$ cat config.mk
export PLATFORM = ihp-sg13g2
export DESIGN_NAME = bitserial_logic_core
export DESIGN_NICKNAME = d
export VERILOG_FILES = /design/src/rtl/bitserial_logic_core.sv
export SDC_FILE = /design/constraint.sdc
export NUM_CORES = 1
export LEC_CHECK = 0
export BUFFER_PORTS_ARGS = -buffer_cell sg13g2_buf_2
export CORE_ASPECT_RATIO = 1.25
export CORE_MARGIN = 17
export CORE_UTILIZATION = 30
export CTS_BUF_LIST = sg13g2_buf_4 sg13g2_buf_8
export DETAILED_ROUTE_END_ITERATION = 8
export MAX_ROUTING_LAYER = Metal4
export SLEW_MARGIN = 20
export SYNTH_ARGS = -nofsm -noshare
export SYNTH_HDL_FRONTEND = slang
export SYNTH_SLANG_ARGS = --single-unit
$ cat constraint.sdc
create_clock -name Clk -period 1.15 [get_ports Clk]
set_input_delay 0.0575 -clock Clk [delete_from_list [all_inputs] [get_ports Clk]]
set_output_delay 0.0575 -clock Clk [all_outputs]
set_load 0.005 [all_outputs]
$ cat src/rtl/bitserial_logic_core.sv
// rtl/bitserial_logic_core.sv - bit-serial logic engine: two shift registers, 1-bit function slice, router
module bitserial_logic_core #(
    parameter int WIDTH = 8,
    parameter int CW    = $clog2(WIDTH + 1)
) (
    input  logic             Clk,
    input  logic             Reset_n,
    input  logic             LoadA,
    input  logic             LoadB,
    input  logic             Execute,
    input  logic [WIDTH-1:0] Din,
    input  logic [2:0]       F,
    input  logic [1:0]       R,
    input  logic [CW-1:0]    Nshift,
    output logic [WIDTH-1:0] A,
    output logic [WIDTH-1:0] B,
    output logic             Busy,
    output logic             Done,
    output logic [1:0]       State
);

    localparam logic [1:0] S_IDLE  = 2'b00;
    localparam logic [1:0] S_SHIFT = 2'b01;
    localparam logic [1:0] S_HOLD  = 2'b10;

    logic [1:0]    state;
    logic [CW-1:0] cnt;
    logic [2:0]    f_cap;
    logic [1:0]    r_cap;
    logic          f_bit;
    logic          new_a;
    logic          new_b;
    logic [CW-1:0] n_eff;

    always_comb begin
        f_bit = 1'b0;
        case (f_cap)
            3'b000: f_bit = A[0] & B[0];
            3'b001: f_bit = A[0] | B[0];
            3'b010: f_bit = A[0] ^ B[0];
            3'b011: f_bit = 1'b1;
            3'b100: f_bit = ~(A[0] & B[0]);
            3'b101: f_bit = ~(A[0] | B[0]);
            3'b110: f_bit = ~(A[0] ^ B[0]);
            default: f_bit = 1'b0;
        endcase
        new_a = A[0];
        new_b = B[0];
        case (r_cap)
            2'b00: begin new_a = A[0];  new_b = B[0];  end
            2'b01: begin new_a = A[0];  new_b = f_bit; end
            2'b10: begin new_a = f_bit; new_b = B[0];  end
            default: begin new_a = B[0]; new_b = A[0]; end
        endcase
    end

    // Out-of-range counts (0 or above WIDTH) collapse to a full-width run.
    assign n_eff = (Nshift == '0 || Nshift > CW'(WIDTH)) ? CW'(WIDTH) : Nshift;

    always_ff @(posedge Clk or negedge Reset_n) begin
        if (!Reset_n) begin
            state <= S_IDLE;
            A     <= '0;
            B     <= '0;
            cnt   <= '0;
            f_cap <= '0;
            r_cap <= '0;
            Done  <= 1'b0;
        end else begin
            case (state)
                S_IDLE: begin
                    Done <= 1'b0;
                    if (Execute) begin
                        f_cap <= F;
                        r_cap <= R;
                        cnt   <= n_eff;
                        state <= S_SHIFT;
                    end else begin
                        if (LoadA) A <= Din;
                        if (LoadB) B <= Din;
                    end
                end
                S_SHIFT: begin
                    A   <= {new_a, A[WIDTH-1:1]};
                    B   <= {new_b, B[WIDTH-1:1]};
                    cnt <= cnt - CW'(1);
                    if (cnt == CW'(1)) begin
                        state <= S_HOLD;
                        Done  <= 1'b1;
                    end
                end
                S_HOLD: begin
                    Done <= 1'b0;
                    // Waiting for Execute to drop gives one run per press.
                    if (!Execute) state <= S_IDLE;
                end
                default: begin
                    state <= S_IDLE;
                    Done  <= 1'b0;
                end
            endcase
        end
    end

    assign Busy  = (state != S_IDLE);
    assign State = state;

endmodule
$ cat ihp-sg13g2_excerpts/config.mk
# From ihp-sg13g2/config.mk (excerpt)
# The design's config.mk overrides what is set with ?=.
export DONT_USE_CELLS += \
sg13g2_lgcp_1 \
sg13g2_sighold \
sg13g2_slgcp_1 \
sg13g2_dfrbp_2
export CORE_MARGIN ?= 17.5
export PLACE_DENSITY ?= 0.65
export MIN_ROUTING_LAYER    ?= Metal2
export MAX_ROUTING_LAYER    ?= Metal5
$ cat ihp-sg13g2_excerpts/tech.lef
# From ihp-sg13g2/lef/sg13g2_tech.lef (excerpt)
LAYER Metal1
  TYPE ROUTING ;
  DIRECTION HORIZONTAL ;
  PITCH 0.42 ;
  WIDTH 0.16 ;
END Metal1
LAYER Metal2
  TYPE ROUTING ;
  DIRECTION VERTICAL ;
  PITCH 0.48 ;
  WIDTH 0.20 ;
END Metal2
LAYER Metal3
  TYPE ROUTING ;
  DIRECTION HORIZONTAL ;
  PITCH 0.42 ;
  WIDTH 0.20 ;
END Metal3
LAYER Metal4
  TYPE ROUTING ;
  DIRECTION VERTICAL ;
  PITCH 0.48 ;
  WIDTH 0.20 ;
END Metal4
LAYER Metal5
  TYPE ROUTING ;
  DIRECTION HORIZONTAL ;
  PITCH 0.42 ;
  WIDTH 0.20 ;
END Metal5
# From ihp-sg13g2/lef/sg13g2_stdcell.lef (excerpt)
SITE CoreSite
  CLASS CORE ;
  SIZE 0.48 BY 3.78 ;
END CoreSite
$ cat ihp-sg13g2_excerpts/setRC.tcl
# From ihp-sg13g2/setRC.tcl (excerpt)
# kohm/um and pF/um, for estimates until the routed wires are extracted.
set_layer_rc -layer Metal2 -resistance 2.53519E-03 -capacitance 1.69121E-04
set_layer_rc -layer Metal3 -resistance 1.54329E-03 -capacitance 1.82832E-04
set_layer_rc -layer Metal4 -resistance 6.31424E-04 -capacitance 1.66454E-04
set_layer_rc -layer Metal5 -resistance 6.84051E-04 -capacitance 8.57431E-05
set_wire_rc -signal -resistance 2.07259E-03 -capacitance 1.73072E-04
set_wire_rc -clock -resistance 2.48603E-03 -capacitance 1.44812E-04
$ cat ihp-sg13g2_excerpts/cells.lib
/* Parts of the Liberty data used for synthesis and timing (excerpt, values as in the source).
   Cells: for some kinds of gate, the type with the most instances after synthesis of the first run.
   Some cells of the worst setup path after synthesis of the first run are included. Some of that
   path's arcs have their delay table, with only the index points near the path's slews and loads.
   Further tables are examples, with their first few index points only. Other cells, attributes and
   tables are omitted. */
/* ihp-sg13g2/lib/sg13g2_stdcell_typ_1p20V_25C.lib */
library (sg13g2_stdcell_typ_1p20V_25C) {
  delay_model : table_lookup;
  capacitive_load_unit (1,pf);
  leakage_power_unit : "1pW";
  time_unit : "1ns";
  voltage_unit : "1V";
  input_threshold_pct_fall : 50;
  input_threshold_pct_rise : 50;
  nom_temperature : 25;
  nom_voltage : 1.2;
  output_threshold_pct_fall : 50;
  output_threshold_pct_rise : 50;
  slew_lower_threshold_pct_fall : 20;
  slew_lower_threshold_pct_rise : 20;
  slew_upper_threshold_pct_fall : 80;
  slew_upper_threshold_pct_rise : 80;
  operating_conditions (sg13g2_stdcell_typ_1p20V_25C) {
    process : 1;
    temperature : 25;
    voltage : 1.2;
  }
  power_lut_template (POWER_7x7ds1) {
    variable_1 : input_transition_time;
    variable_2 : total_output_net_capacitance;
  }
  lu_table_template (TIMING_DELAY_7x7ds1) {
    variable_1 : input_net_transition;
    variable_2 : total_output_net_capacitance;
  }
  power_lut_template (passive_POWER_7x1ds1) {
    variable_1 : input_transition_time;
  }
  cell (sg13g2_a21oi_1) {
    area : 9.072;
    cell_leakage_power : 114.477;
    pin (Y) {
      direction : "output";
      function : "!((A1*A2)+B1)";
      internal_power () {
        related_pin : "B1";
        rise_power (POWER_7x7ds1) {
          index_1 ("0.0186, 0.0966");
          index_2 ("0.001, 0.0234");
          values ( \
            "0.00220478, 0.00264468", \
            "0.00214634, 0.00240001" \
          );
        }
      }
    }
    pin (A1) {
      direction : "input";
      capacitance : 0.00301392;
    }
    pin (A2) {
      direction : "input";
      capacitance : 0.00304949;
    }
    pin (B1) {
      direction : "input";
      capacitance : 0.00287829;
    }
  }
  cell (sg13g2_buf_16) {
    area : 45.36;
    pin (X) {
      direction : "output";
      function : "A";
      timing () {
        related_pin : "A";
        timing_sense : positive_unate;
        timing_type : combinational;
        cell_rise (TIMING_DELAY_7x7ds1) {
          index_1 ("0.0186, 0.0966, 0.174");
          index_2 ("0.001, 0.3744, 0.624");
          values ( \
            "0.0559696, 0.129942, 0.174003", \
            "0.09361, 0.168776, 0.212744", \
            "0.118026, 0.195208, 0.238981" \
          );
        }
      }
    }
    pin (A) {
      direction : "input";
      capacitance : 0.0170499;
    }
  }
  cell (sg13g2_dfrbpq_1) {
    area : 48.9888;
    cell_leakage_power : 510.516;
    pin (Q) {
      direction : "output";
      function : "IQ";
      timing () {
        related_pin : "CLK";
        timing_sense : non_unate;
        timing_type : rising_edge;
        cell_rise (TIMING_DELAY_7x7ds1) {
          index_1 ("0.0186, 0.0966");
          index_2 ("0.001, 0.0234");
          values ( \
            "0.156312, 0.221556", \
            "0.193883, 0.259702" \
          );
        }
      }
    }
    pin (CLK) {
      direction : "input";
      capacitance : 0.00276968;
      internal_power () {
        rise_power (passive_POWER_7x1ds1) {
          index_1 ("0.0186, 0.0966");
          values ( \
            "0.0110468, 0.0106605" \
          );
        }
      }
    }
    pin (D) {
      direction : "input";
      capacitance : 0.00141962;
    }
    pin (RESET_B) {
      direction : "input";
      capacitance : 0.00508666;
    }
    ff (IQ,IQN) {
      clear : "RESET_B'";
      clocked_on : "CLK";
      next_state : "D";
    }
  }
  cell (sg13g2_inv_4) {
    area : 10.8864;
    pin (Y) {
      direction : "output";
      function : "!(A)";
      timing () {
        related_pin : "A";
        timing_sense : negative_unate;
        timing_type : combinational;
        cell_fall (TIMING_DELAY_7x7ds1) {
          index_1 ("0.0186, 0.0966");
          index_2 ("0.001, 0.0936");
          values ( \
            "0.0162646, 0.0721143", \
            "0.0319803, 0.117677" \
          );
        }
      }
    }
    pin (A) {
      direction : "input";
      capacitance : 0.0112211;
    }
  }
  cell (sg13g2_nor2_1) {
    area : 7.2576;
    cell_leakage_power : 82.9235;
    pin (Y) {
      direction : "output";
      function : "!(A+B)";
    }
    pin (A) {
      direction : "input";
      capacitance : 0.00304068;
    }
    pin (B) {
      direction : "input";
      capacitance : 0.00291906;
    }
  }
  cell (sg13g2_nor2_2) {
    area : 10.8864;
    pin (Y) {
      direction : "output";
      function : "!(A+B)";
      timing () {
        related_pin : "A";
        timing_sense : negative_unate;
        timing_type : combinational;
        cell_rise (TIMING_DELAY_7x7ds1) {
          index_1 ("0.0186, 0.0966, 0.174");
          index_2 ("0.001, 0.0234, 0.039");
          values ( \
            "0.0393946, 0.106203, 0.15156", \
            "0.0627281, 0.136898, 0.183051", \
            "0.0745904, 0.16073, 0.209575" \
          );
        }
      }
    }
    pin (A) {
      direction : "input";
      capacitance : 0.00580332;
    }
    pin (B) {
      direction : "input";
      capacitance : 0.00560432;
    }
  }
  cell (sg13g2_o21ai_1) {
    area : 9.072;
    cell_leakage_power : 126.64;
    pin (Y) {
      direction : "output";
      function : "!((A1+A2)*B1)";
      timing () {
        related_pin : "A2";
        timing_sense : negative_unate;
        timing_type : combinational;
        cell_rise (TIMING_DELAY_7x7ds1) {
          index_1 ("0.0186, 0.0966, 0.174");
          index_2 ("0.001, 0.0234, 0.039");
          values ( \
            "0.0584838, 0.216364, 0.323736", \
            "0.0878974, 0.251992, 0.359716", \
            "0.108542, 0.286795, 0.394957" \
          );
        }
      }
    }
    pin (A1) {
      direction : "input";
      capacitance : 0.00337155;
    }
    pin (A2) {
      direction : "input";
      capacitance : 0.0033406;
    }
    pin (B1) {
      direction : "input";
      capacitance : 0.00320963;
    }
  }
}
# [Word level (Yosys, flattened, before mapping)]
# Cells that the tools add are included.
[classes] n_addsub=1 order_cmp=1 eq_ne=17 mux=18 bitwise=6 reduce_logical=14
[op_table] operator="$mux W8" n=4
[op_table] operator="$pmux W8 S2" n=2
[op_table] operator="$ne A2 B2 Y1 const B" n=6
[op_table] operator="$eq A3 B3 Y1 const B" n=3
[op_table] operator="$reduce_and A3 Y1" n=3
[op_table] operator="$mux W4" n=2
[op_table] operator="$pmux W4 S2" n=1
[op_table] operator="$pmux W1 S7" n=1
[op_table] operator="$eq A3 B2 Y1 const B" n=2
[op_table] operator="$mux W2" n=3
[op_table] operator="$pmux W2 S3" n=1
[op_table] operator="$eq A2 B1 Y1 const B" n=2
[op_table] operator="$eq A2 B2 Y1 const B" n=2
[op_table] operator="$eq A4 B1 Y1 const B" n=1
[op_table] operator="$gt A4 B4 Y1 const B" n=1
[op_table] operator="$logic_not A2 Y1" n=2
[op_table] operator="$logic_not A4 Y1" n=1
[op_table] operator="$pmux W1 S2" n=2
[op_table] operator="$reduce_and A2 Y1" n=2
[op_table] operator="$reduce_bool A2 Y1" n=2
[op_table] operator="$reduce_or A2 Y1" n=2
[op_table] operator="$sub A4 B1 Y4 const B" n=1
[op_table] operator="$eq A3 B1 Y1 const B" n=1
[op_table] operator="$logic_not A3 Y1" n=1
[op_table] operator="other kinds (6)" n=9
[word_totals] reg_bits=28 input_bits=22 out_inout_bits=20 word_cells=64

# [Longest topological paths before layout]
# Gate-level depths: netlist of the first run.
[logic_depth] word_depth=5 mapped_depth=7 ltp_nobuf=5

# [Worst setup path after synthesis of the first run]
# No wires, ideal clock.
[synth_path] path_kind="flip-flop to flip-flop" from="register state[0], in the netlist State[0]" to="register cnt[1]" setup_ns=0.131 t_arrival_ns=0.726 path_slack_ns=0.293 path_stages_with_launch=8 period_less_slack_ns=0.857 path_cell_list="dfrbpq_1 > buf_16 > inv_8 > nor2_2 > buf_8 > inv_4 > o21ai_1 > o21ai_1"
[synth_between] elab_chain_cells=3
[synth_lines] element="start: declaration" line_no="26" source="logic [1:0] state;"
[synth_lines] element="start signal: assignment" line_no="62" source="state <= S_IDLE;"
[synth_lines] element="start signal: assignment" line_no="77" source="state <= S_SHIFT;"
[synth_lines] element="start signal: assignment" line_no="88" source="state <= S_HOLD;"
[synth_lines] element="$logic_not A2 Y1 / $eq A2 B1 Y1 (equally long branches)" line_no="70" source="case (state)"
[synth_lines] element="$ne A2 B2 Y1 (no source line) / $reduce_bool A2 Y1 (equally long branches)"
[synth_lines] element="$reduce_and A2 Y1 (no source line)"
[synth_lines] element="end signal: assignment" line_no="76" source="cnt <= n_eff;"
[synth_lines] element="end signal: assignment" line_no="86" source="cnt <= cnt - CW'(1);"
[synth_lines] element="end: declaration" line_no="27" source="logic [CW-1:0] cnt;"
# Parallel ways exist; a longest one is shown, timed or not.
# A chain may end at the register's enable or synchronous reset.

# [Final worst setup path of the first run]
[layout_path] from="register state[1], in the netlist State[1]" to="output port Busy"
[layout_between] elab_chain_cells=1
[layout_lines] element="$reduce_bool A2 Y1" line_no="105" source="assign Busy = (state != S_IDLE);"
[layout_lines] element="end: declaration" line_no="17" source="output logic Busy,"
# No other way between the ends.

# [The excerpt's cells in the synthesized netlist of the first run]
[synth_cells_by_type] cell="a21oi_1" n=38 total_area_um2=344.7
[synth_cells_by_type] cell="dfrbpq_1" n=28 total_area_um2=1371.7
[synth_cells_by_type] cell="nor2_1" n=23 total_area_um2=166.9
[synth_cells_by_type] cell="o21ai_1" n=15 total_area_um2=136.1
[synth_cells_by_type] cell="nor2_2" n=3 total_area_um2=32.7
[synth_cells_by_type] cell="buf_16" n=1 total_area_um2=45.4
[synth_cells_by_type] cell="inv_4" n=1 total_area_um2=10.9
[synth_cells_by_type] cell="types not in the excerpt (24)" n=61 total_area_um2=731.1
[synth_cells_by_type] cell="total" n=170 total_area_um2=2839.5

# [Cell delays on the worst setup path before layout of the first run]
# No wires, ideal clock.
[synth_path_start] path_kind="flip-flop to flip-flop" launch_clock_arrival_ns=0.0000
[synth_path_arcs] cell="dfrbpq_1" arc="CLK to Q" edges="rise to rise" input_transition_ns=0.0000 fanout=2 load_cap_pF=0.0223 arc_delay_ns=0.2094 out_arrival_ns=0.2094
[synth_path_arcs] cell="buf_16" arc="A to X" edges="rise to rise" input_transition_ns=0.0990 fanout=8 load_cap_pF=0.0473 arc_delay_ns=0.1037 out_arrival_ns=0.3131
[synth_path_arcs] cell="inv_8" arc="A to Y" edges="rise to fall" input_transition_ns=0.0292 fanout=3 load_cap_pF=0.0117 arc_delay_ns=0.0215 out_arrival_ns=0.3346
[synth_path_arcs] cell="nor2_2" arc="A to Y" edges="fall to rise" input_transition_ns=0.0129 fanout=5 load_cap_pF=0.0264 arc_delay_ns=0.1127 out_arrival_ns=0.4472
[synth_path_arcs] cell="buf_8" arc="A to X" edges="rise to rise" input_transition_ns=0.1290 fanout=10 load_cap_pF=0.0502 arc_delay_ns=0.1238 out_arrival_ns=0.5710
[synth_path_arcs] cell="inv_4" arc="A to Y" edges="rise to fall" input_transition_ns=0.0426 fanout=1 load_cap_pF=0.0032 arc_delay_ns=0.0226 out_arrival_ns=0.5936
[synth_path_arcs] cell="o21ai_1" arc="A2 to Y" edges="fall to rise" input_transition_ns=0.0130 fanout=1 load_cap_pF=0.0035 arc_delay_ns=0.0742 out_arrival_ns=0.6678
[synth_path_arcs] cell="o21ai_1" arc="A2 to Y" edges="rise to fall" input_transition_ns=0.0762 fanout=1 load_cap_pF=0.0014 arc_delay_ns=0.0584 out_arrival_ns=0.7262
[synth_capture] t_arrival_ns=0.7262 required_time_ns=1.0194 path_slack_ns=0.2932

==> summary.md, run 1 <==
| Metric | Value |
|---|---|
| Status | complete, no violations |
| Min Clock Period, post-route | 1.04 ns |
| Total track usage | ~6.2% |
| Hold-fix buffers at CTS | 0 |
| # diodes | 0 |
| Port bufs | 41 |
| Initial antenna violation count | 0 |
| Post CTS Setup Buffer Count | 0 |
| Slew @ Worst Pin | roughly 0.3 ns |
| CP Capture Type | primary output |
| Setup WS pre-CTS | 0.142 ns |
| Crit path cell chain | buf_1, buf_1, or2_1, buf_2 |
| Worst EP arrival | slightly below 1 ns |
| Gpl congestion | around 0.64 |
| Area growth syn-to-layout | 13.6% |
| Share of cells above drive strength 1 | approximately a quarter |
| Final period util | ~90% |
| Mapped Nets | between 150 and 200 |
| Wirelength per Cell | between 20 and 25 um |
| Cell area after synthesis | around 0.0028 mm2 |
| TritonCTS buffer count | 5 |
| Distinct cells, synth | 31 |
| Number of max-cap violations | 0 |
| Die Ht | between 100 and 150 um |
| Global-route wire length before repair | around 8.3 mm |
| Max-fanout violation count | 0 |
| Detailed Place HPWL | 4.31 mm |
| Die W | between 100 and 150 um |
| CP Class | reg2out |
| Clock Latency Late Sink | 0.20 ns |
| Worst vdd ir | roughly 5.5 mV |
| Commonest non-fill, non-tap cells in the layout | buf_2 (43), a21oi_1 (38), dfrbpq_1 (28), nor2_1 (23) |
| GRT overflow | 0 |
| RSZ-0062 raised after global routing | no |
| Pre-antenna DRT Iters | 4 |
| Fmax | 0.964 GHz |
| Vias/cell | approximately 6 |
| Final setup vio count | 0 |
| Leakage | ~380 nW |
| Num rows | 28 |
| DRC Markers | 0 |
| Layout Nets | about 250 |
| Root buffer selected by CTS | buf_4 |
| Placed Cells | 220 |
| Final hold violation count | 0 |
| Worst hold path class | in2reg |
| Post-Synthesis Mean Instance Area | around 17 um2 |
| Via count | 1311 |
| Fin cells | between 200 and 250 |
| Tap cells | 0 |
| Worst Skew | about 0.0024 ns |
| Synth Instances | 170 |
| CTS tree | built |
| Initial Utilization | a little under a third |
| WHS | 0.0151 ns |
| Clk pin slew, worst setup/hold paths | roughly 0.05 ns |
| Cell mode on critical path | buf_1 |
| CP Launch Type | register |
| Register area share after synthesis | between 40 and 50% |
| PwrDens | 1250 mW/mm2 |
| Slew headroom | about 88% |
| I/O pin count | 42 |
| Iter 0 DRT Violations | 83 |
| Post-route setup TNS | 0 ns |
| Most common cell after layout, fill and taps aside | buf_2 |
| TritonCTS Sinks | 28 |
| WL final | between 5 and 6 mm |
| Critical path peak fanout | 8 |
| Die area | roughly 0.017 mm2 |
| YS warnings | 1 |
| Layout filler cell count | about 620 |
| Worst setup margin | around 0.11 ns |
| ANT nets after route | 0 |
| CORE AREA | 0.00914 mm2 |
| Clock buffer depth | 2 |
| Slowest CP cell | dfrbpq_1 |
| Largest net degree at the start of global routing | 9 |
| CTS H-Tree Depth | 2 |
| Slowest cell delay on critical path | ~0.28 ns |
| Vias in the first global route | roughly 1300 |
| Post-synthesis register bit count | 28 |
| Final Max Slew Viols | 0 |
| Post_cts resized | 0 |
| Req. time, crit path | approximately 1.1 ns |
## registers in the layout, summed over array words and instances (netlist names)
signal	count
r_cap	2
A	8
cnt	4
State	2
B	8
f_cap	3
Done	1
## kinds of logic (layout without fill, tap and decap cells)
family | after synthesis | after routing | share of synthesized area (%)
compound gates | 58 | 58 | 19.2
mux | 6 | 6 | 3.83
buf+inv | 15 | 70 | 8.56
simple gates | 63 | 63 | 20.1
flops | 28 | 28 | 48.3
## critical path, delay by kind of cell (launching register included)
family | cells | cell delay, ns
simple gates | 1 | 0.11
buf+inv | 3 | 0.39
flops | 1 | 0.28
## power breakdown
part | total (mW) | switching (mW) | internal (mW)
Sequential | 2.31 | 0.302 | 2.01
Combinational | 1.36 | 0.669 | 0.693
Clock | 0.357 | 0.195 | 0.161
## metrics by stage
stage                     cell area [um2]  power (mW)  util [%]
final                                3230        4.03      35.3
after global routing                 3230        4.34      35.3
after CTS                            3230        4.08      35.3
after detailed placement             3150        3.72      34.5
after global placement               3150        3.69      34.5
after floorplan                      2840        3.33         -
## path summary, 6_finish.rpt
check | from | to | slack (ns) | depth (start not counted)
setup / recovery | State[1] | Busy | 0.11 | 4
hold / removal | F[2] | f_cap[2] | 0.02 | 3
setup reg to reg | State[0] | f_cap[1] | 0.14 | 3
hold reg to reg | Done | Done | 0.31 | 2
max in group asynchronous | Reset_n | B[5] | 0.78 | 2
min in group asynchronous | Reset_n | A[7] | 0.07 | 1
## layout make-up
type                       instances  area, um2  area share (%)
sequential                        28       1370            42.5
multi-input combinational        127       1220            38.0
timing repair buffer              58        499            15.5
clock buffer                       5       72.6            2.25
inverter                           7       58.1            1.80
## Yosys cell counts
cell type	count	area share, %
a21oi_1	38	12
dfrbpq_1	28	48
nor2_1	23	5.9
o21ai_1	15	4.8
nor2b_1	9	2.9
mux2_1	6	3.8
buf_8	5	4.2
inv_1	4	0.77
nand3_1	4	1.3
nor2b_2	4	1.8
or2_1	4	1.3
nand2_1	3	0.77
nor2_2	3	1.2
nor3_1	3	0.96
a221oi_1	2	1.0
a22oi_1	2	0.76
and3_1	2	0.89
nand2b_1	2	0.64
a21o_1	1	0.45
and2_1	1	0.32
buf_1	1	0.26
buf_16	1	1.6
buf_4	1	0.51
inv_2	1	0.26
inv_4	1	0.38
inv_8	1	0.64
nand4_1	1	0.38
nor3_2	1	0.58
nor4_1	1	0.38
or3_1	1	0.45
or4_1	1	0.51
## routing by layer
metal / vias to the layer above / wire, um / global-route usage (%)
Metal1: 728 / - / -
Metal2: 563 / 2710 / 10.5
Metal3: 20 / 2540 / 7.70
Metal4: 0 / 115 / 0
Metal5: - / 0 / -
(Power assumes the default switching activity.)
==> run 2, diff against run 1 <==
--- a/config.mk
+++ b/config.mk
@@ -10,8 +10,10 @@
 export CORE_MARGIN = 17
 export CORE_UTILIZATION = 30
 export CTS_BUF_LIST = sg13g2_buf_4 sg13g2_buf_8
+export CTS_CLUSTER_SIZE = 6
 export DETAILED_ROUTE_END_ITERATION = 8
 export MAX_ROUTING_LAYER = Metal4
+export PLACE_DENSITY_LB_ADDON = 0.3
 export SLEW_MARGIN = 20
 export SYNTH_ARGS = -nofsm -noshare
 export SYNTH_HDL_FRONTEND = slang
==> summary.md, run 2 (synthesized netlist as in run 1, its figures left out) <==
| Metric | Value |
|---|---|
| Status | complete, no violations |
| Root buffer selected by CTS | buf_4 |
| Worst setup margin | 0.108 ns |
| Pre-antenna DRT Iters | 4 |
| CORE AREA | between 0.009 and 0.01 mm2 |
| Grt Metal2 use | between 10% and 20% |
| Clock Latency Late Sink | 0.20 ns |
| TritonCTS buffer count | 5 |
| Area growth syn-to-layout | 13.4% |
| CP Class | reg2reg |
| Fmax | approximately 0.96 GHz |
| Tap cells | 0 |
| Post_cts resized | 0 |
| Placed instance area | 0.00315 mm2 |
| CP Capture Type | register |
| Global-route track usage on Metal3 | 7.28% |
| Metal4 GRT Util | less than 1% |
| Req. time, crit path | between 1 and 1.5 ns |
| Hold-fix buffers at CTS | 0 |
| Vias/cell | 5.98 |
| I/O pin count | 42 |
| Max-fanout violation count | 0 |
| Reg2reg setup slack | 0.11 ns |
| Hold_sp | F[2] |
| WL final | about 5.6 mm |
| Share of cells above drive strength 1 | between 20% and 30% |
| Port bufs | 41 |
| Final instance area | between 0.003 and 0.004 mm2 |
| Worst EP arrival | between 1 and 1.5 ns |
| Slew @ Worst Pin | between 0.3 and 0.4 ns |
| CTS tree | built |
| Die area | 0.0173 mm2 |
| Gpl congestion | approximately 0.60 |
| Die W | 121 um |
| Largest net degree at the start of global routing | 9 |
| Worst reg2reg path startpoint | State[0] |
| Total power | 4.05 mW |
| Fin cells | around 220 |
| CTS H-Tree Depth | 2 |
| Total track usage | 6.46% |
| Setup WS pre-CTS | around 0.13 ns |
| Initial antenna violation count | 0 |
| RSZ-0062 raised after global routing | no |
| Clock buffer depth | 2 |
| Vias in the first global route | approximately 1400 |
| Wirelength per Cell | about 25 um |
| Final hold violation count | 0 |
| FF-to-FF path depth | 6 |
| Final period util | 90.6% |
| Slew headroom | 86.4% |
| Final Max Slew Viols | 0 |
| Top Registers | A (8), B (8), cnt (4) |
| Detailed Place HPWL | roughly 4.5 mm |
| R2r endpoint | A[1] |
| Min Clock Period, post-route | between 1 and 1.5 ns |
| GRT overflow | 0 |
| Worst hold path class | in2reg |
| Depth of the worst hold-timing path | 3 |
| Commonest non-fill, non-tap cells in the layout | buf_2 (43), a21oi_1 (38), dfrbpq_1 (28), nor2_1 (23), o21ai_1 (15) |
| Num rows | 28 |
| TritonCTS Sinks | 28 |
| Die Ht | roughly 140 um |
| Gr busiest metal | Metal2 |
| Worst vdd ir | ~5 mV |
| # diodes | 0 |
| Layout Nets | approximately 250 |
| Via count | around 1300 |
| Global-route wire length before repair | roughly 8.9 mm |
| WHS | 0.0209 ns |
| Leakage | around 380 nW |
| DRC Markers | 0 |
| ANT nets after route | 0 |
| Post-route setup TNS | 0 ns |
| Placed Cells | approximately 220 |
| PwrDens | between 1000 and 1500 mW/mm2 |
| CP Launch Type | register |
| Clk pin slew, worst setup/hold paths | about 0.05 ns |
| Final setup vio count | 0 |
| Hold endpoint | f_cap[2] |
| Worst Skew | between 0.005 and 0.006 ns |
| Number of max-cap violations | 0 |
| Post-Route Utilization | between 30% and 40% |
| Most common cell after layout, fill and taps aside | buf_2 |
| Iter 0 DRT Violations | between 60 and 70 |
| Post CTS Setup Buffer Count | 0 |
| Initial Utilization | 31.1% |
| Critical path peak fanout | 8 |
run 2: changes by cell type in the layout (fill, tap and decap cells not counted), sizes merged:
cell	delta
buf	-1
run 2: how the worst max path moves through the flow:
stage	start	end	slack, ns	cells after the start
after floorplan	State[0]	cnt[1]	0.29	7
after global placement	State[0]	B[1]	0.17	6
after detailed placement	State[0]	B[0]	0.13	6
after CTS	State[0]	A[1]	0.10	6
after global routing	State[0]	A[1]	0.02	6
final	State[0]	A[1]	0.11	6
run 2: final cells by class:
class,instances,area [um2]
clock buffer,5,72.6
fill,632,5930
inverter,7,58.1
multi-input combinational,127,1220
sequential,28,1370
timing repair buffer,57,492
run 2: where the power goes:
group	switching (mW)	internal [mW]
clock	0.203	0.161
combinational	0.675	0.689
sequential	0.306	2.01
total	1.18	2.86
run 2: metal layers:
metal | share of wire, % | routed length [um]
Metal5 | 0 | 0
Metal2 | 55 | 3090
Metal3 | 43 | 2440
Metal4 | 1.9 | 109
run 2: worst max-delay path, stage by stage, from the launching register on:
cell	delay, ns
dfrbpq_1	0.32
inv_8	0.05
nor2_2	0.13
buf_1	0.21
nor2b_2	0.06
a21oi_1	0.08
a21oi_1	0.07
==> run 3, diff against run 2 <==
--- a/config.mk
+++ b/config.mk
@@ -6,8 +6,8 @@
 export NUM_CORES = 1
 export LEC_CHECK = 0
 export BUFFER_PORTS_ARGS = -buffer_cell sg13g2_buf_2
+export CAP_MARGIN = 30
 export CORE_ASPECT_RATIO = 1.25
-export CORE_MARGIN = 17
 export CORE_UTILIZATION = 30
 export CTS_BUF_LIST = sg13g2_buf_4 sg13g2_buf_8
 export CTS_CLUSTER_SIZE = 6
==> summary.md, run 3 (synthesized netlist as in run 1, its figures left out) <==
| Metric | Value |
|---|---|
| Share of cells above drive strength 1 | a little over a quarter |
| # diodes | 0 |
| Final period util | 85.6% |
| Num rows | 28 |
| DRC Markers | 0 |
| Pre-antenna DRT Iters | 4 |
| Sw Share | roughly 29% |
| Status | complete, no violations |
| FF-to-FF path depth | 6 |
| Req. time, crit path | 1.22 ns |
| Depth of the worst hold-timing path | 2 |
| Layout filler cell count | roughly 620 |
| Number of max-cap violations | 0 |
| WHS | about 0.047 ns |
| Most common cell after layout, fill and taps aside | buf_2 |
| Top Registers | A (8), B (8), cnt (4) |
| CP Launch Type | register |
| Sw Pwr | between 1 and 1.5 mW |
| Root buffer selected by CTS | buf_4 |
| I/O pin count | between 40 and 50 |
| P_int | 2.88 mW |
| Fin cells | between 200 and 250 |
| Post-route setup TNS | 0 ns |
| Sequential power share | around 57% |
| Clock share of power | under 10% |
| Area growth syn-to-layout | 14.6% |
| WL final | between 5 and 6 mm |
| Worst EP arrival | 1.06 ns |
| Leakage | between 300 and 400 nW |
| Slew @ Worst Pin | between 0.2 and 0.25 ns |
| Initial Utilization | about 31% |
| Iter 0 DRT Violations | 61 |
| Port bufs | ~40 |
| Worst Skew | 0.00222 ns |
| Comb power frac | about 34% |
| CORE AREA | about 0.0091 mm2 |
| Gpl congestion | between 0.6 and 0.7 |
| Largest net degree at the start of global routing | 9 |
| Wirelength per Cell | around 24 um |
| PwrDens | around 1300 mW/mm2 |
| Total track usage | about 6.1% |
| Worst hold path class | in2reg |
| CTS H-Tree Depth | 2 |
| Die Ht | roughly 140 um |
| Die W | about 120 um |
| Vias/cell | between 5 and 6 |
| Final setup vio count | 0 |
| CP Class | reg2reg |
| TritonCTS Sinks | 28 |
| TritonCTS buffer count | 5 |
| ANT nets after route | 0 |
| Clk pin slew, worst setup/hold paths | ~0.050 ns |
| Clock buffer depth | 2 |
| Slew headroom | about nine tenths |
| Tap cells | 0 |
| Setup WS pre-CTS | 0.103 ns |
| Commonest non-fill, non-tap cells in the layout | buf_2 (44), a21oi_1 (38), dfrbpq_1 (27), nor2_1 (23), o21ai_1 (15) |
| Worst setup margin | ~0.17 ns |
| RSZ-0062 raised after global routing | no |
| Post CTS Setup Buffer Count | 0 |
| Final Max Slew Viols | 0 |
| Min Clock Period, post-route | ~1 ns |
| Initial antenna violation count | 0 |
| GRT overflow | 0 |
| Placed Cells | between 200 and 250 |
| Vias in the first global route | between 1000 and 1500 |
| Via count | 1297 |
| Fmax | roughly 1 GHz |
| CP Capture Type | register |
| Critical path peak fanout | 8 |
| Final hold violation count | 0 |
| Detailed Place HPWL | 4.37 mm |
| Global-route wire length before repair | between 8 and 9 mm |
| Clock Latency Late Sink | 0.20 ns |
| Layout Nets | 250 |
| Die area | about 0.018 mm2 |
| CTS tree | built |
| Worst vdd ir | just under 9 mV |
| Max-fanout violation count | 0 |
[run 3: changes by cell type in the layout (fill, tap and decap cells not counted)]
cell / change
buf_1: -1
buf_2: +1
buf_4: +1
dfrbpq_1: -1
dfrbpq_2: +1
dlygate4sd3_1: +1
[run 3: worst paths after layout]
path | from | endpoint | slack, ns
max in group asynchronous | Reset_n | A[4] | 0.76
worst min-delay path | F[0] | f_cap[0] | 0.05
worst min register to register | Done | Done | 0.31
worst max register to register | State[0] | A[0] | 0.17
min in group asynchronous | Reset_n | f_cap[2] | 0.08
worst max-delay path | State[0] | A[0] | 0.17
[run 3: area by class of cell]
cell class                      instances  area (um2)  area share (%)
Inverter                                7        58.1            1.78
Multi-Input combinational cell        127        1220            37.6
Timing Repair Buffer                   59         524            16.1
Sequential cell                        28        1370            42.2
Clock buffer                            5        72.6            2.23
[run 3: what timing repair did]
action	4_1_cts	5_1_grt
hold endpoints to repair	0	1
hold buffers	0	1
gates resized for setup	0	1
endpoints found under the setup margin	0	2
[run 3: critical path, stage by stage, from the launching register on]
cell      delay [ns]
dfrbpq_2        0.27
inv_8           0.04
nor2_2          0.14
buf_1           0.21
nor2b_2         0.06
a21oi_1         0.07
a21oi_1         0.07
[run 3: power groups by stage]
stage / clock, mW / combinational, mW / sequential, mW
after floorplan: 0 / 1.08 / 2.26
after CTS: 0.377 / 1.41 / 2.33
after global placement: 0 / 1.38 / 2.35
after detailed placement: 0 / 1.40 / 2.34
final: 0.360 / 1.38 / 2.33
after global routing: 0.412 / 1.57 / 2.38
[run 3: stage by stage]
stage / power, mW / area (um2) / utilization, %
6_report: 4.07 / 3250 / 35.6
5_1_grt: 4.37 / 3250 / 35.6
4_1_cts: 4.11 / 3240 / 35.4
3_5_place_dp: 3.75 / 3160 / 34.6
3_3_place_gp: 3.72 / 3160 / 34.6
2_1_floorplan: 3.33 / 2840 / -
[run 3: layer usage]
| layer | wire length [um] | up-vias | global-route usage [%] |
|---|---|---|---|
| Metal4 | 33 | 0 | 0 |
| Metal5 | 0 | - | - |
| Metal3 | 2360 | 11 | 7.08 |
| Metal1 | - | 730 | - |
| Metal2 | 3100 | 556 | 11.0 |
